**src/rtl/pipe_cla_pkg.sv**
```systemverilog
// Shared constants and stage record fields for the pipelined CLA add/sub.
// Imported by the pipeline top and its lookahead slice.
package pipe_cla_pkg;

    localparam int DEF_WIDTH  = 16;
    localparam int DEF_STAGES = 4;

    // Control fields of one pipeline slot. The width-dependent fields
    // (partial sum and operands not yet consumed) are appended by the top.
    typedef struct packed {
        logic valid;
        logic carry;
        logic sub;
    } stage_ctl_t;

endpackage

```
**src/rtl/cla_slice.sv**
```systemverilog
// Combinational N-bit carry-lookahead chunk.
// Every carry is formed from group generate/propagate terms and ci.
module cla_slice
    import pipe_cla_pkg::*;
#(
    parameter int N = 4
) (
    input  logic [N-1:0] x,
    input  logic [N-1:0] y,
    input  logic         ci,
    output logic [N-1:0] s,
    output logic         co,
    output logic         c_msb_in
);

    logic [N-1:0] g;
    logic [N-1:0] p;
    logic [N:0]   c;

    assign g = x & y;
    assign p = x ^ y;

    // Group generate/propagate prefix over bits [i:0] gives carry i+1.
    always_comb begin : lookahead
        logic gg;
        logic pp;
        c    = '0;
        gg   = 1'b0;
        pp   = 1'b1;
        c[0] = ci;
        for (int i = 0; i < N; i++) begin
            gg       = g[i] | (p[i] & gg);
            pp       = pp & p[i];
            c[i + 1] = gg | (pp & ci);
        end
    end

    assign s        = p ^ c[N-1:0];
    assign co       = c[N];
    assign c_msb_in = c[N-1];

endmodule

```
**src/rtl/pipe_cla_addsub.sv**
```systemverilog
// Skewed pipelined carry-lookahead adder/subtractor.
// Stage k resolves chunk k; one global enable stalls the whole pipe.
module pipe_cla_addsub
    import pipe_cla_pkg::*;
#(
    parameter int WIDTH  = DEF_WIDTH,
    parameter int STAGES = DEF_STAGES
) (
    input  logic             clk,
    input  logic             rst,
    input  logic             in_valid,
    output logic             in_ready,
    input  logic [WIDTH-1:0] a,
    input  logic [WIDTH-1:0] b,
    input  logic             cin,
    input  logic             sub,
    output logic             out_valid,
    input  logic             out_ready,
    output logic [WIDTH-1:0] sum,
    output logic             cout,
    output logic             ovf,
    output logic             zero
);

    localparam int SDIV  = (STAGES < 1) ? 1 : STAGES;
    localparam int CHUNK = WIDTH / SDIV;

    if ((STAGES < 1) || (WIDTH % SDIV != 0)) begin : g_bad_cfg
        $error("pipe_cla_addsub: WIDTH must be a multiple of STAGES >= 1");
    end

    typedef struct packed {
        stage_ctl_t       ctl;
        logic [WIDTH-1:0] psum;
        logic [WIDTH-1:0] a_rem;
        logic [WIDTH-1:0] b_rem;
    } stage_t;

    stage_t           head;
    stage_t           src  [STAGES];
    stage_t           nxt  [STAGES];
    stage_t           r    [STAGES];
    logic [CHUNK-1:0] s_k  [STAGES];
    logic             co_k [STAGES];
    logic             cm_k [STAGES];
    logic             en;
    logic             ovf_q;
    logic             zero_q;

    // Fill chunk k of the partial sum and pass the chunk carry on.
    function automatic stage_t advance(input stage_t p,
                                       input logic [CHUNK-1:0] s,
                                       input logic co,
                                       input int k);
        stage_t n;
        n = p;
        n.psum[k*CHUNK +: CHUNK] = s;
        n.ctl.carry = co;
        return n;
    endfunction

    assign en       = !r[STAGES-1].ctl.valid | out_ready;
    assign in_ready = en;

    // Subtraction becomes a + ~b + ~cin, fixed once at acceptance.
    always_comb begin
        head           = '0;
        head.ctl.valid = in_valid;
        head.ctl.sub   = sub;
        head.ctl.carry = sub ? ~cin : cin;
        head.a_rem     = a;
        head.b_rem     = sub ? ~b : b;
    end

    for (genvar k = 0; k < STAGES; k++) begin : g_stage
        if (k == 0) begin : g_first
            assign src[k] = head;
        end else begin : g_rest
            assign src[k] = r[k-1];
        end

        cla_slice #(.N(CHUNK)) u_slice (
            .x        (src[k].a_rem[k*CHUNK +: CHUNK]),
            .y        (src[k].b_rem[k*CHUNK +: CHUNK]),
            .ci       (src[k].ctl.carry),
            .s        (s_k[k]),
            .co       (co_k[k]),
            .c_msb_in (cm_k[k])
        );

        assign nxt[k] = advance(src[k], s_k[k], co_k[k], k);
    end

    // Advance every slot together; flags are formed with the last chunk.
    always_ff @(posedge clk) begin
        if (rst) begin
            for (int k = 0; k < STAGES; k++) begin
                r[k] <= '0;
            end
            ovf_q  <= 1'b0;
            zero_q <= 1'b0;
        end else if (en) begin
            for (int k = 0; k < STAGES; k++) begin
                r[k] <= nxt[k];
            end
            ovf_q  <= co_k[STAGES-1] ^ cm_k[STAGES-1];
            zero_q <= (nxt[STAGES-1].psum == '0);
        end
    end

    assign out_valid = r[STAGES-1].ctl.valid;
    assign sum       = r[STAGES-1].psum;
    assign cout      = r[STAGES-1].ctl.carry;
    assign ovf       = ovf_q;
    assign zero      = zero_q;

endmodule
```
**config.mk**
```make
export PLATFORM = asap7
export DESIGN_NAME = pipe_cla_addsub
export DESIGN_NICKNAME = d
export VERILOG_FILES = /design/src/rtl/pipe_cla_pkg.sv /design/src/rtl/cla_slice.sv /design/src/rtl/pipe_cla_addsub.sv
export SDC_FILE = /design/constraint.sdc
export NUM_CORES = 1
export LEC_CHECK = 0
export ABC_AREA = 1
export ABC_CLOCK_PERIOD_IN_PS = 260
export BUFFER_PORTS_ARGS = -buffer_cell BUFx3_ASAP7_75t_R
export CELL_PAD_IN_SITES_DETAIL_PLACEMENT = 1
export CELL_PAD_IN_SITES_GLOBAL_PLACEMENT = 2
export CORE_MARGIN = 0.75
export CORE_UTILIZATION = 36
export CORNER = TC
export CTS_BUF_LIST = BUFx8_ASAP7_75t_R
export CTS_CLUSTER_DIAMETER = 15
export CTS_CLUSTER_SIZE = 25
export DETAILED_ROUTE_END_ITERATION = 12
export HOLD_SLACK_MARGIN = 15.0
export PLACE_DENSITY_LB_ADDON = 0.1
export SLEW_MARGIN = 10
export SYNTH_ARGS = -nofsm -noshare
export SYNTH_HDL_FRONTEND = slang
export SYNTH_HIERARCHICAL = 1
export SYNTH_MINIMUM_KEEP_SIZE = 0
export SYNTH_SLANG_ARGS = --single-unit
```
**constraint.sdc**
```tcl
# times in ps, capacitances in fF
create_clock -name clk -period 260 [get_ports clk]
set_input_delay 13 -clock clk [delete_from_list [all_inputs] [get_ports clk]]
set_output_delay 13 -clock clk [all_outputs]
set_load 2 [all_outputs]
```
**asap7_excerpts/config.mk**
```make
# Some lines of asap7/config.mk
# The design's config.mk overrides what is set with ?=.
export DONT_USE_CELLS          = *x1p*_ASAP7* *xp*_ASAP7*
export DONT_USE_CELLS          += SDF* ICG*
export PLACE_DENSITY ?= 0.60
export MIN_ROUTING_LAYER       ?= M2
export MIN_CLK_ROUTING_LAYER   ?= M4
export MAX_ROUTING_LAYER       ?= M7
```
**asap7_excerpts/tech.lef**
```lef
# Some lines of asap7/lef/asap7_tech_1x_201209.lef
LAYER M2
  TYPE ROUTING ;
  DIRECTION HORIZONTAL ;
  WIDTH 0.018 ;
  PITCH 0.045 0.036 ;
END M2
LAYER M3
  TYPE ROUTING ;
  DIRECTION VERTICAL ;
  PITCH 0.036 ;
  WIDTH 0.018 ;
END M3
LAYER M4
  TYPE ROUTING ;
  DIRECTION HORIZONTAL ;
  PITCH 0.048 ;
  WIDTH 0.024 ;
END M4
LAYER M5
  TYPE ROUTING ;
  DIRECTION VERTICAL ;
  PITCH 0.048 ;
  WIDTH 0.024 ;
END M5
LAYER M6
  TYPE ROUTING ;
  DIRECTION HORIZONTAL ;
  PITCH 0.064 ;
  WIDTH 0.032 ;
END M6
LAYER M7
  TYPE ROUTING ;
  DIRECTION VERTICAL ;
  PITCH 0.064 ;
  WIDTH 0.032 ;
  TYPE ROUTING ;
  DIRECTION VERTICAL ;
END M7
# Some lines of asap7/lef/asap7sc7p5t_28_R_1x_220121a.lef
SITE asap7sc7p5t
  CLASS CORE ;
  SIZE 0.054 BY 0.270 ;
END asap7sc7p5t
```
**asap7_excerpts/setRC.tcl**
```tcl
# Some lines of asap7/setRC.tcl
# kohm/um and fF/um, for estimates until the routed wires are extracted.
set_layer_rc -layer M2 -resistance 4.62311E-02 -capacitance 1.84542E-01
set_layer_rc -layer M3 -resistance 3.63251E-02 -capacitance 1.53955E-01
set_layer_rc -layer M4 -resistance 2.03083E-02 -capacitance 1.89434E-01
set_layer_rc -layer M5 -resistance 1.93005E-02 -capacitance 1.71593E-01
set_layer_rc -layer M6 -resistance 1.18619E-02 -capacitance 1.76146E-01
set_layer_rc -layer M7 -resistance 1.25311E-02 -capacitance 1.47030E-01
set_wire_rc -signal -resistance 3.23151E-02 -capacitance 1.73323E-01
set_wire_rc -clock -resistance 5.13971E-02 -capacitance 1.44549E-01
```
**asap7_excerpts/cells.lib**
```liberty
/* Excerpt of the cell library that the flow read, with its values unchanged. Cells: for some kinds
   of gate, the type with the most instances after synthesis of the first run. Some cells of the
   worst setup path after synthesis of the first run are included. Delay tables are given for some
   arcs of that path, cut to the rows and columns near its slews and loads. Of an arc's conditions,
   only those that set its delay on the path are kept. Units and nominal conditions, the same in
   each file, are given once. Other cells, attributes and tables are omitted. */
/* asap7/lib/NLDM/asap7sc7p5t_AO_RVT_TT_nldm_211120.lib.gz */
library (asap7sc7p5t_AO_RVT_TT_nldm_211120) {
  delay_model : table_lookup;
  capacitive_load_unit (1,ff);
  leakage_power_unit : "1pW";
  time_unit : "1ps";
  voltage_unit : "1V";
  nom_temperature : 25;
  nom_voltage : 0.7;
  operating_conditions (PVT_0P7V_25C) {
    process : 1;
    temperature : 25;
    voltage : 0.7;
  }
  lu_table_template (delay_template_7x7_x1) {
    variable_1 : input_net_transition;
    variable_2 : total_output_net_capacitance;
  }
  cell (AO22x1_ASAP7_75t_R) {
    area : 0.13122;
    leakage_power () {
      value : 109.675;
    }
    pin (Y) {
      direction : output;
      function : "(A1 * A2) + (B1 * B2)";
    }
    pin (A1) {
      direction : input;
      capacitance : 0.373286;
    }
    pin (A2) {
      direction : input;
      capacitance : 0.408576;
    }
    pin (B1) {
      direction : input;
      capacitance : 0.396932;
    }
    pin (B2) {
      direction : input;
      capacitance : 0.423442;
    }
  }
  cell (AOI21x1_ASAP7_75t_R) {
    area : 0.11664;
    pin (Y) {
      direction : output;
      function : "(!A1 * !B) + (!A2 * !B)";
      timing () {
        related_pin : "B";
        timing_sense : negative_unate;
        timing_type : combinational;
        when : "(A1 * !A2)";
        cell_rise (delay_template_7x7_x1) {
          index_1 ("5, 10, 20");
          index_2 ("1.44, 2.88");
          values ( \
            "13.1697, 18.8431", \
            "14.7002, 20.4118", \
            "17.9231, 23.5692" \
          );
        }
      }
    }
    pin (A1) {
      direction : input;
      capacitance : 1.11252;
    }
    pin (A2) {
      direction : input;
      capacitance : 0.963289;
    }
    pin (B) {
      direction : input;
      capacitance : 1.13437;
    }
  }
}
/* asap7/lib/NLDM/asap7sc7p5t_INVBUF_RVT_TT_nldm_220122.lib.gz */
library (asap7sc7p5t_INVBUF_RVT_TT_nldm_211120) {
  lu_table_template (delay_template_7x7_x1) {
    variable_1 : input_net_transition;
    variable_2 : total_output_net_capacitance;
  }
  cell (BUFx2_ASAP7_75t_R) {
    area : 0.0729;
    leakage_power () {
      value : 136.426;
    }
    pin (Y) {
      direction : output;
      function : "A";
    }
    pin (A) {
      direction : input;
      capacitance : 0.534279;
    }
  }
  cell (BUFx3_ASAP7_75t_R) {
    area : 0.08748;
    pin (Y) {
      direction : output;
      function : "A";
      timing () {
        related_pin : "A";
        timing_sense : positive_unate;
        timing_type : combinational;
        cell_fall (delay_template_7x7_x1) {
          index_1 ("5, 10");
          index_2 ("5.76, 11.52");
          values ( \
            "22.6254, 29.2754", \
            "24.3236, 30.9962" \
          );
        }
      }
    }
    pin (A) {
      direction : input;
      capacitance : 0.62959;
    }
  }
  cell (INVx1_ASAP7_75t_R) {
    area : 0.04374;
    leakage_power () {
      value : 51.1588;
    }
    pin (Y) {
      direction : output;
      function : "!A";
      timing () {
        related_pin : "A";
        timing_sense : negative_unate;
        timing_type : combinational;
        cell_rise (delay_template_7x7_x1) {
          index_1 ("10, 20, 40");
          index_2 ("0.72, 1.44, 2.88, 5.76");
          values ( \
            "8.69936, 11.6159, 17.3129, 28.738", \
            "11.5932, 15.2686, 21.1646, 32.4575", \
            "15.6899, 20.6986, 28.2361, 39.9619" \
          );
        }
      }
    }
    pin (A) {
      direction : input;
      capacitance : 0.619928;
    }
  }
}
/* asap7/lib/NLDM/asap7sc7p5t_SEQ_RVT_TT_nldm_220123.lib */
library (asap7sc7p5t_SEQ_RVT_TT_nldm_220123) {
  cell (DFFHQNx1_ASAP7_75t_R) {
    area : 0.2916;
    leakage_power () {
      value : 229.737;
    }
    pin (QN) {
      direction : output;
      function : "IQN";
    }
    pin (CLK) {
      direction : input;
      capacitance : 0.474736;
    }
    pin (D) {
      direction : input;
      capacitance : 0.558822;
    }
    ff (IQN,IQNN) {
      clocked_on : "CLK";
      next_state : "!D";
    }
  }
}
/* asap7/lib/NLDM/asap7sc7p5t_SIMPLE_RVT_TT_nldm_211120.lib.gz */
library (asap7sc7p5t_SIMPLE_RVT_TT_nldm_211120) {
  lu_table_template (delay_template_7x7_x1) {
    variable_1 : input_net_transition;
    variable_2 : total_output_net_capacitance;
  }
  cell (FAx1_ASAP7_75t_R) {
    area : 0.20412;
    pin (CON) {
      direction : output;
      function : "(!A * !B) + (!A * !CI) + (!B * !CI)";
      timing () {
        related_pin : "CI";
        timing_sense : negative_unate;
        timing_type : combinational;
        when : "(A * !B)";
        cell_fall (delay_template_7x7_x1) {
          index_1 ("20, 40");
          index_2 ("0.72, 1.44");
          values ( \
            "18.8853, 23.1991", \
            "24.4416, 29.6789" \
          );
        }
      }
    }
    pin (SN) {
      direction : output;
      function : "(A * B * !CI) + (A * !B * CI) + (!A * B * CI) + (!A * !B * !CI)";
      timing () {
        related_pin : "CI";
        timing_sense : non_unate;
        timing_type : combinational;
        cell_fall (delay_template_7x7_x1) {
          index_1 ("5, 10, 20");
          index_2 ("0.72, 1.44");
          values ( \
            "36.7449, 50.4959", \
            "38.0219, 51.8179", \
            "40.9192, 54.6979" \
          );
        }
      }
    }
    pin (A) {
      direction : input;
      capacitance : 1.82696;
    }
    pin (B) {
      direction : input;
      capacitance : 1.99671;
    }
    pin (CI) {
      direction : input;
      capacitance : 1.49446;
    }
  }
  cell (NOR2x1_ASAP7_75t_R) {
    area : 0.08748;
    pin (Y) {
      direction : output;
      function : "(!A * !B)";
      timing () {
        related_pin : "B";
        timing_sense : negative_unate;
        timing_type : combinational;
        cell_fall (delay_template_7x7_x1) {
          index_1 ("20, 40, 80");
          index_2 ("0.72, 1.44, 2.88");
          values ( \
            "11.6821, 14.8341, 19.867", \
            "15.2783, 19.5744, 26.2043", \
            "20.1884, 25.9605, 35.1044" \
          );
        }
      }
    }
    pin (A) {
      direction : input;
      capacitance : 1.00136;
    }
    pin (B) {
      direction : input;
      capacitance : 1.01718;
    }
  }
  cell (XOR2x2_ASAP7_75t_R) {
    area : 0.16038;
    leakage_power () {
      value : 239.295;
    }
    pin (Y) {
      direction : output;
      function : "(A * !B) + (!A * B)";
      timing () {
        related_pin : "A";
        timing_sense : negative_unate;
        timing_type : combinational;
        when : "B";
        cell_rise (delay_template_7x7_x1) {
          index_1 ("20, 40");
          index_2 ("2.88, 5.76");
          values ( \
            "40.8184, 47.3287", \
            "46.0374, 52.5525" \
          );
        }
      }
    }
    pin (A) {
      direction : input;
      capacitance : 0.920837;
    }
    pin (B) {
      direction : input;
      capacitance : 0.972031;
    }
  }
}
```
# The excerpt's cells in the synthesized netlist of the first run
# synth_cell_usage
cell,n,total_area_um2
INVx1,126,5.511
DFFHQNx1,98,28.577
AO22x1,66,8.661
XOR2x2,18,2.887
BUFx2,15,1.094
FAx1,12,2.449
NOR2x1,9,0.787
AOI21x1,5,0.583
BUFx3,4,0.350
types not in the excerpt (12),63,9.010
total,416,59.909

# Slew, load and delay along the worst setup path after synthesis of the first run
# No wires, ideal clock.
# synth_path_start
path_type,input-to-reg
port_arrival_ps,13.0
# synth_path_arcs
cell,arc,edge_in_out,in_slew_ps,load_fF,arc_delay_ps,t_out_ps
BUFx3,A -> Y,fall -> fall,0.0,6.98,22.3,35.3
BUFx2,A -> Y,fall -> fall,20.1,9.21,37.9,73.2
XOR2x2,A -> Y,fall -> rise,35.0,3.75,46.7,119.9
NOR2x1,B -> Y,rise -> fall,22.7,1.13,14.1,134.0
AOI21x1,B -> Y,fall -> rise,14.1,1.49,16.2,150.2
FAx1,CI -> CON,rise -> fall,21.1,0.62,18.6,168.8
INVx1,A -> Y,fall -> rise,23.1,1.49,16.3,185.1
FAx1,CI -> SN,rise -> fall,19.1,0.62,38.7,223.9
INVx1,A -> Y,fall -> rise,24.2,0.37,10.6,234.4
AO22x1,A1 -> Y,rise -> rise,11.0,0.56,21.9,256.3
# synth_capture
arrival_time_ps,256.3
required_time_ps,239.8
path_slack_ps,-16.5

==> qor.json, run 1 <==
{
  "placed_design": {
    "place.gp.congestion": 0.522,
    "place.port_buffers": 58,
    "hpwl_um": 631,
    "dpl.cell_count": 556
  },
  "critical_path": {
    "worstSetupPathType": "flop to flop",
    "worstPathCellList": "INVx2, AOI22x1, AOI21x1, FAx1, INVx1, FAx1, INVx1, NOR2x1, NAND3x1, OAI21x1",
    "cp_slowest_cell": "DFFHQNx1_ASAP7_75t_R",
    "critical_path_buf_inv_count": 3,
    "cpLargestDelayFamily": "adder cells",
    "arrival_ps": 294,
    "launch_instance_of_the_worst_register_to_register_path": "r[2][13]",
    "critical-path-max-stage-delay_ps": 56,
    "worstSetupPathDepth": 10,
    "path_max_fanout": 3,
    "worst_setup_path_end_kind": "flop",
    "worstRegToRegCells": 10,
    "worst_setup_path_start_kind": "flop",
    "timing.rr.end": "zero",
    "reg2reg_setup_slack_ps": 8,
    "worst_ep_required_time_ps": 302
  },
  "clock_network": {
    "clk_path_buf_depth": 2,
    "clkSlewWorstSetupHoldPaths_ps": 18,
    "htreeDepth": 3,
    "tritoncts": "built",
    "cts-root-buf": "BUFx8_ASAP7_75t_R",
    "cts.sink_count": 98,
    "numCtsBuffers": 9,
    "worst_skew_pair.late_latency_ps": 55
  },
  "floorplan": {
    "die_h_um": 14.4,
    "fp.dieArea_um2": 207,
    "rows": 47,
    "floorplan.die.width_um": 14.4,
    "core_area_um2": 163,
    "floorplan.initialDensity_pct": 36.7,
    "io-pin-count": 59
  },
  "power": {
    "power.net_switching_uw": 225,
    "power.switching_fraction_pct": 23.4,
    "peakVddDrop_uv": 3230,
    "share_clk_of_total_power_pct": 33.0,
    "powerDensity_nw_per_um2": 13000,
    "comb_power_share_pct": 15.7,
    "seq_power_share_pct": 51.3,
    "p_int_uw": 738,
    "leakagePower_uw": 0.0613,
    "power_uw": 963
  },
  "sta": {
    "slew_viol_final": 0,
    "grt_setup_unrepaired": "yes",
    "fin_crit_ps": 252,
    "timing_worst_slew_pin_value_ps": 85.2,
    "setup_total_negative_slack_ps": 0,
    "maximum_frequency_from_static_timing_analysis_mhz": 3960,
    "skew_final_ps": 2.99,
    "worst_slew_margin_rel_pct": 73.4,
    "hold_viol": 0,
    "timing.final.setup_violations": 0,
    "finalCritPeriodShare_pct": 97.0
  },
  "job": {
    "cap_violations": 0
  },
  "detailed_routing": {
    "drc_violation_count_after_routing": 0,
    "drt_initial_violations": 58,
    "totalWireLength_um": 946,
    "avgRoutedWirePerCell_um": 1.49,
    "drt_pre_antenna_iters": 3,
    "vias": 3527,
    "vias_per_cell": 5.54,
    "drt.antenna.violating_nets": 0
  },
  "synthesis": {
    "netlist_instances": 416,
    "synth-seq-area-share_pct": 47.7,
    "yosys.area_share.adder_pct": 4.09,
    "synthesis.area_per_instance_um2": 0.144,
    "yosys.cell_types.count": 21,
    "largest_family_of_logic_cells_by_synthesized_area": "compound AO/OA/AOI/OAI gates",
    "synth_async_sr_flop_share_pct": 0,
    "number_of_nets_in_the_synthesized_netlist": 466,
    "synth_compound_gate_area_share_pct": 24.8,
    "yosys.area.top_type": "DFFHQNx1_ASAP7_75t_R",
    "dominantRegCellSynth": "DFFHQNx1_ASAP7_75t_R",
    "post_synth_and_or_nand_nor_area_fraction_pct": 3.36,
    "yosysTopAreaCellShare_pct": 47.7,
    "synth_area_um2": 59.9,
    "yosysWarningCount": 36,
    "ys_seq_elements": 98,
    "synth.top_cells.by_area": "DFFHQNx1_ASAP7_75t_R, AO22x1_ASAP7_75t_R, INVx1_ASAP7_75t_R",
    "xor_xnor_share_of_the_synthesized_area_pct": 7.16
  },
  "final_layout": {
    "area.sequential_um2": 28.6,
    "drive_gt1_share_pct": 37.2,
    "final.fill_count": 1011,
    "final_core_util_pct": 45.4,
    "final_cells": 637,
    "ant_diodes": 0,
    "area_growth_pct": 23.5,
    "multiInputGateArea_um2": 23.6,
    "final_nets": 588
  },
  "hold_path": {
    "timing.hold.worst.class": "input pin to flop",
    "hp-start": "b[14]",
    "hold_path_end": "r[0][14]",
    "whs_path_depth": 4
  },
  "global_route": {
    "global_route.usage.total_pct": 6.05,
    "grt_first_pass_wirelength_um": 1620,
    "grt_start_max_net_pins": 99,
    "via_count_of_the_first_global_routing_pass": 3631,
    "grt_overflow": 0
  },
  "status": {
    "status": "complete, no violations"
  }
}
==> how the worst max path moves through the flow <==
stage | start | end | slack [ps]
floorplan | sub | r[0][35] | -0.3
global placement | r[2][12] | zero | -1
detailed placement | r[2][28] | zero | -7
CTS | r[2][13] | zero | 0.05
global route | r[2][13] | zero | -7
finish | r[2][13] | zero | 8
==> cells in the final DEF, fill, tap and decap left out <==
cell and n:
INVx3_ASAP7_75t_R 1, INVx2_ASAP7_75t_R 4, NOR2x1_ASAP7_75t_R 9, AOI22x1_ASAP7_75t_R 4, FAx1_ASAP7_75t_R 12, NAND2x2_ASAP7_75t_R 1
AO21x1_ASAP7_75t_R 1, NAND3x1_ASAP7_75t_R 2, INVx4_ASAP7_75t_R 1, AO22x1_ASAP7_75t_R 66, XOR2x1_ASAP7_75t_R 8, NOR2x2_ASAP7_75t_R 1
BUFx8_ASAP7_75t_R 13, XOR2x2_ASAP7_75t_R 18, BUFx6f_ASAP7_75t_R 2, AO22x2_ASAP7_75t_R 30, INVx1_ASAP7_75t_R 124, DFFHQNx1_ASAP7_75t_R 98
NAND2x1_ASAP7_75t_R 7, BUFx2_ASAP7_75t_R 64, BUFx10_ASAP7_75t_R 1, BUFx3_ASAP7_75t_R 66, AOI21x1_ASAP7_75t_R 5, OAI21x1_ASAP7_75t_R 5
==> synthesized netlist by cell type, types with 4 or more instances <==
cell / n
NAND2x1_ASAP7_75t_R: 7
OAI21x1_ASAP7_75t_R: 5
BUFx2_ASAP7_75t_R: 15
XOR2x1_ASAP7_75t_R: 8
AOI21x1_ASAP7_75t_R: 5
NOR2x1_ASAP7_75t_R: 9
INVx1_ASAP7_75t_R: 126
AO22x1_ASAP7_75t_R: 66
BUFx3_ASAP7_75t_R: 4
FAx1_ASAP7_75t_R: 12
AOI22x1_ASAP7_75t_R: 4
XOR2x2_ASAP7_75t_R: 18
DFFHQNx1_ASAP7_75t_R: 98
AO22x2_ASAP7_75t_R: 30
==> per-layer routing <==
| layer | part of all wire, % | vias to the layer above | wire length, um | global-route usage [%] |
|---|---|---|---|---|
| M1 | - | 1527 | - | - |
| M2 | 47 | 1861 | 444 | 13.8 |
| M3 | 44 | 102 | 420 | 11.1 |
| M4 | 4.9 | 37 | 46 | 2.02 |
| M5 | 3.6 | 0 | 34 | 2.86 |
| M6 | 0 | 0 | 0 | 0 |
| M7 | 0 | - | 0 | 0 |
==> flip-flops by register name (all words and copies together), names as in the netlist <==
name and cells:
zero 1, r 96, ovf 1
==> worst min-delay path, stage by stage <==
cell	delay, ps
BUFx2_ASAP7_75t_R	13
BUFx3_ASAP7_75t_R	15
XOR2x2_ASAP7_75t_R	25
AO22x1_ASAP7_75t_R	20
==> what timing repair did <==
item / CTS / global route
hold endpoints to repair: 30 / 2
pin swaps: 3 / 2
hold buffers: 62 / 2
resized for setup: 2 / 0
setup buffers: 1 / 0
setup endpoints to repair: 2 / 2
==> cell type report <==
| class | instances | share of cell area, % |
|---|---|---|
| Clock buffer | 13 | 3.08 |
| Tap cell | 94 | 3.71 |
| Multi-Input combinational cell | 169 | 31.9 |
| Clock inverter | 3 | 0.217 |
| Inverter | 127 | 7.65 |
| Timing Repair Buffer | 133 | 14.8 |
| Sequential cell | 98 | 38.6 |
==> power by group through the flow <==
| stage | combinational, uW | clock, uW | sequential, uW |
|---|---|---|---|
| 2_1_floorplan | 108 | 0 | 509 |
| 3_3_place_gp | 135 | 0 | 509 |
| 6_report | 151 | 318 | 494 |
| 5_1_grt | 162 | 338 | 495 |
| 4_1_cts | 152 | 323 | 495 |
| 3_5_place_dp | 137 | 0 | 510 |
==> stage by stage <==
stage | hold WS, ps | setup slack [ps] | instance area [um^2]
2_1_floorplan | 21.6 | -0.292 | 60.2
3_5_place_dp | 37.4 | -6.66 | 66.7
3_3_place_gp | 37.2 | -1.06 | 66.7
4_1_cts | 15.0 | 0.0494 | 73.8
6_report | 18.4 | 7.67 | 74.0
5_1_grt | 15.7 | -6.97 | 74.0
==> logic make-up after synthesis <==
logic type,after synthesis
xor gates and xnor gates,26
and+or+nand+nor,20
adders and majority gates,12
buffers and inverters,149
AOI/OAI and AO/OA,111
DFF,98
(Power assumes the default switching activity.)
==> run 2: changes to the inputs <==
Settings changed: RECOVER_POWER set to 50.
==> qor.json, run 2 (synthesis gave the netlist of run 1 again) <==
{
  "final_layout": {
    "final.fill_count": 1020,
    "final_core_util_pct": 45.1,
    "final_nets": 588,
    "final_common_cell": "INVx1_ASAP7_75t_R",
    "area.sequential_um2": 28.6,
    "drive_gt1_share_pct": 37.0,
    "area_growth_pct": 22.8,
    "multiInputGateArea_um2": 23.6,
    "number_of_flip_flops_in_the_largest_register": 96,
    "ant_diodes": 0,
    "final_non_filler_cell_area_um2": 73.6,
    "layout_common_cells": "INVx1_ASAP7_75t_R, DFFHQNx1_ASAP7_75t_R, BUFx2_ASAP7_75t_R",
    "regMostFlops": "r"
  },
  "critical_path": {
    "worst_setup_path_end_kind": "flop",
    "path_max_fanout": 3,
    "cp_slowest_cell": "DFFHQNx1_ASAP7_75t_R",
    "worst_setup_path_start_kind": "flop",
    "arrival_ps": 294,
    "worst_ep_required_time_ps": 302,
    "critical-path-max-stage-delay_ps": 56,
    "worstSetupPathType": "flop to flop",
    "worstPathCellList": "INVx2, AOI22x1, AOI21x1, FAx1, INVx1, FAx1, INVx1, NOR2x1, NAND3x1, OAI21x1"
  },
  "sta": {
    "timing_worst_slew_pin_value_ps": 103,
    "grt_setup_unrepaired": "yes",
    "hold_viol": 0,
    "maximum_frequency_from_static_timing_analysis_mhz": 3960,
    "skew_final_ps": 2.99,
    "slew_viol_final": 0,
    "worst_slack_ps": 7.70,
    "timing.final.setup_violations": 0,
    "finalCritPeriodShare_pct": 97.0,
    "fin_crit_ps": 252,
    "worst_slew_margin_rel_pct": 67.9
  },
  "floorplan": {
    "floorplan.initialDensity_pct": 36.7,
    "core_area_um2": 163,
    "floorplan.die.width_um": 14.4,
    "rows": 47,
    "io-pin-count": 59,
    "die_h_um": 14.4,
    "fp.dieArea_um2": 207
  },
  "global_route": {
    "global_route.usage.total_pct": 6.05,
    "grt_first_pass_wirelength_um": 1620,
    "via_count_of_the_first_global_routing_pass": 3631,
    "grt_start_max_net_pins": 99,
    "grt_overflow": 0
  },
  "detailed_routing": {
    "drt.antenna.violating_nets": 0,
    "avgRoutedWirePerCell_um": 1.48,
    "vias": 3531,
    "drt-m2-wl_um": 449,
    "highest-signal-layer": "M5",
    "drt_initial_violations": 58,
    "wl_m4_um": 42,
    "drc_violation_count_after_routing": 0,
    "totalWireLength_um": 945,
    "route.m3.wl_um": 419,
    "drt_pre_antenna_iters": 3,
    "vias_per_cell": 5.54
  },
  "power": {
    "peakVddDrop_uv": 3230,
    "p_int_uw": 736,
    "leakagePower_uw": 0.0598,
    "comb_power_share_pct": 15.6,
    "power_uw": 961,
    "seq_power_share_pct": 51.4,
    "share_clk_of_total_power_pct": 33.0,
    "powerDensity_nw_per_um2": 13100,
    "power.net_switching_uw": 225,
    "power.switching_fraction_pct": 23.4
  },
  "placed_design": {
    "place.gp.congestion": 0.522,
    "place.port_buffers": 58,
    "placement.setup.worst_slack_ps": -6.66,
    "hpwl_um": 631,
    "instance_area_at_placement_um2": 66.7
  },
  "clock_network": {
    "clk_path_buf_depth": 2,
    "cts-root-buf": "BUFx8_ASAP7_75t_R",
    "cts.sink_count": 98,
    "tritoncts": "built",
    "clkSlewWorstSetupHoldPaths_ps": 18,
    "worst_skew_pair.late_latency_ps": 55,
    "htreeDepth": 3,
    "numCtsBuffers": 9
  },
  "status": {
    "status": "complete, no violations"
  },
  "job": {
    "cap_violations": 0
  },
  "hold_path": {
    "timing.hold.worst.class": "input pin to flop"
  }
}
-- run 2: cell count changes in the layout (fill, tap and decap cells not counted) --
cell,previous run,this run
NAND2x1_ASAP7_75t_R,7,8
BUFx3_ASAP7_75t_R,66,47
BUFx6f_ASAP7_75t_R,2,1
BUFx2_ASAP7_75t_R,64,84
NAND2x2_ASAP7_75t_R,1,0
-- run 2: layer usage --
metal  vias to the layer above  global-route usage, %
M7                           -                      0
M6                           0                      0
M5                           0                   2.86
M4                          37                   2.02
M3                         102                   11.1
M2                        1865                   13.8
M1                        1527                      -
-- run 2: area by class of cell --
class                      instances  share of cell area [%]
clock buffer                      13                    3.09
multi-input combinational        169                    32.0
inverter                         127                    7.69
tap                               94                    3.73
clock inverter                     3                   0.218
sequential                        98                    38.9
timing repair buffer             133                    14.4
-- run 2: worst max-delay path: cells and delay by family, from the launching register on --
kind,cells,cell delay [ps]
adders and majority gates,2,61
AOI/OAI and AO/OA,3,43
buffers and inverters,3,51
DFF,1,56
and+or+nand+nor,2,28
-- run 2: worst paths after layout --
check	startpoint	to	slack [ps]	depth (start not counted)
worst max register to register	r[2][13]	zero	8	10
worst max-delay path	r[2][13]	zero	8	10
worst min register to register	r[0][11]	r[0][11]	63	2
worst min-delay path	b[14]	r[0][14]	18	4
-- run 2: through the flow --
stage | hold WS [ps] | cells | setup TNS (ps)
after floorplan | 21.6 | 416 | -0.292
after global placement | 37.2 | 556 | -1.06
after detailed placement | 37.4 | 556 | -9.93
after CTS | 15.0 | 635 | 0
after global routing | 15.7 | 637 | -8.77
final | 18.4 | 637 | 0
-- run 2: repair_timing --
action                                  in CTS  in global routing
setup buffers                                1                  0
endpoints found under the hold margin       30                  2
hold buffers                                62                  2
resized for setup                            2                  0
endpoints found under the setup margin       2                  2
pin swaps                                    3                  2
-- run 2: power groups by stage --
stage          Combinational (uW)  Clock [uW]  Sequential [uW]
6_report                      150         317              494
5_1_grt                       160         338              495
4_1_cts                       152         323              495
3_5_place_dp                  137           0              510
3_3_place_gp                  135           0              509
2_1_floorplan                 108           0              509
==> run 3: changes to the inputs <==
Settings changed: GPL_TIMING_DRIVEN set to 0.
==> qor.json, run 3 (synthesis gave the netlist of run 1 again) <==
{
  "final_layout": {
    "regMostFlops": "r",
    "final_common_cell": "INVx1_ASAP7_75t_R",
    "final_nets": 609,
    "drive_gt1_share_pct": 39.9,
    "area_growth_pct": 25.6,
    "layout_common_cells": "INVx1_ASAP7_75t_R, BUFx2_ASAP7_75t_R, DFFHQNx1_ASAP7_75t_R",
    "number_of_flip_flops_in_the_largest_register": 96,
    "ant_diodes": 0
  },
  "global_route": {
    "via_count_of_the_first_global_routing_pass": 3761,
    "grt_start_max_net_pins": 16,
    "global_route.usage.total_pct": 6.71,
    "grt_overflow": 0,
    "grt_first_pass_wirelength_um": 1760
  },
  "power": {
    "leakagePower_uw": 0.0623,
    "peakVddDrop_uv": 2980,
    "powerDensity_nw_per_um2": 12500
  },
  "placed_design": {
    "place.gp.congestion": 0.522,
    "place.port_buffers": 57,
    "hpwl_um": 798,
    "placement.setup.worst_slack_ps": -23.4
  },
  "sta": {
    "slew_viol_final": 0,
    "hold_viol": 0,
    "maximum_frequency_from_static_timing_analysis_mhz": 3780,
    "skew_final_ps": 3.58,
    "timing.final.setup_violations": 2,
    "grt_setup_unrepaired": "yes",
    "worst_slew_margin_rel_pct": 79.5,
    "fin_crit_ps": 265,
    "final_hold_slack_ps": 18.0,
    "finalCritPeriodShare_pct": 102,
    "timing_worst_slew_pin_value_ps": 65.5,
    "worst_slack_ps": -4.56
  },
  "detailed_routing": {
    "drt_initial_violations": 63,
    "vias": 3705,
    "drt.antenna.violating_nets": 0,
    "avgRoutedWirePerCell_um": 1.62,
    "drc_violation_count_after_routing": 0,
    "drt_pre_antenna_iters": 3,
    "totalWireLength_um": 1070,
    "vias_per_cell": 5.63
  },
  "floorplan": {
    "floorplan.die.width_um": 14.4,
    "fp.dieArea_um2": 207,
    "floorplan.initialDensity_pct": 36.7,
    "core_area_um2": 163,
    "die_h_um": 14.4,
    "io-pin-count": 59,
    "rows": 47
  },
  "status": {
    "violations_in_the_final_reports": "setup timing",
    "status": "finished, violations left"
  },
  "clock_network": {
    "htreeDepth": 3,
    "clkSlewWorstSetupHoldPaths_ps": 19,
    "clk_path_buf_depth": 2,
    "cts-root-buf": "BUFx8_ASAP7_75t_R",
    "tritoncts": "built",
    "numCtsBuffers": 9,
    "cts.sink_count": 98,
    "worst_skew_pair.late_latency_ps": 55
  },
  "critical_path": {
    "arrival_ps": 306,
    "worst_ep_required_time_ps": 301,
    "worst_setup_path_start_kind": "flop",
    "path_max_fanout": 4,
    "worstSetupPathType": "flop to flop",
    "worst_setup_path_end_kind": "flop"
  },
  "hold_path": {
    "timing.hold.worst.class": "input pin to flop"
  },
  "job": {
    "cap_violations": 0
  }
}
## run 3: cell types whose count changed in the layout (fill, tap and decap cells not counted), moves of 2 or more
cell	delta
INVx2_ASAP7_75t_R	+4
BUFx12f_ASAP7_75t_R	+3
INVx1_ASAP7_75t_R	-2
BUFx2_ASAP7_75t_R	+22
BUFx8_ASAP7_75t_R	-3
BUFx3_ASAP7_75t_R	-3
INVx4_ASAP7_75t_R	+2
## run 3: metrics by stage
stage | total power, uW | cell area, um^2 | util, % | setup TNS (ps) | cells
after floorplan | 617 | 60.2 | - | -0.292 | 416
final | 942 | 75.2 | 46.1 | -9.05 | 658
after global routing | 970 | 75.2 | 46.1 | -143 | 658
after detailed placement | 650 | 67.9 | 41.6 | -59.0 | 567
after CTS | 951 | 75.5 | 46.3 | -14.1 | 656
after global placement | 648 | 67.9 | 41.6 | -48.1 | 567
## run 3: path summary, 6_finish.rpt
check	endpoint	slack, ps	start	cells after the start
worst max-delay path	zero	-5	r[2][13]	10
worst min-delay path	r[0][14]	18	b[14]	4
worst max register to register	zero	-5	r[2][13]	10
worst min register to register	r[1][39]	63	r[1][39]	2
## run 3: worst max-delay path, cell delays in order, from the launching register on
cell and delay (ps):
DFFHQNx1_ASAP7_75t_R 54, INVx2_ASAP7_75t_R 18, NOR2x1_ASAP7_75t_R 15, AOI21x1_ASAP7_75t_R 18, FAx1_ASAP7_75t_R 20, INVx1_ASAP7_75t_R 21
FAx1_ASAP7_75t_R 40, INVx1_ASAP7_75t_R 19, NOR2x1_ASAP7_75t_R 19, NAND3x1_ASAP7_75t_R 12, OAI21x1_ASAP7_75t_R 13
## run 3: area by class of cell
cell class,count,area [um^2]
well taps,94,2.74
repair buffers,132,10.2
inverters,127,5.67
multi-input cells,169,23.6
fillers,1077,87.9
clock inverters,6,0.394
plain buffers,22,2.29
flip-flops and latches,98,28.6
clock buffers,10,1.75
## run 3: metal layers
layer  share of wire (%)  routed length, um  track usage [%]  up-vias
M2                    45                483             14.9     1996
M5                   3.1                 33             2.72        0
M1                     -                  -                -     1567
M6                     0                  0                0        0
M7                     0                  0                0        -
M3                    48                508             13.4      103
M4                   4.1                 44             1.73       39
## run 3: repair_timing
action	4_1_cts	5_1_grt
setup buffers	4	0
pin swaps	5	0
hold endpoints to repair	30	2
setup endpoints to repair	3	4
gates resized for setup	2	2
hold buffers	69	2
gates cloned	0	0
## run 3: power by group
part | internal, uW | total [uW] | switching (uW)
clock | 138 | 290 | 152
sequential | 484 | 494 | 9.37
combinational | 85.2 | 158 | 72.5
total | 708 | 942 | 234
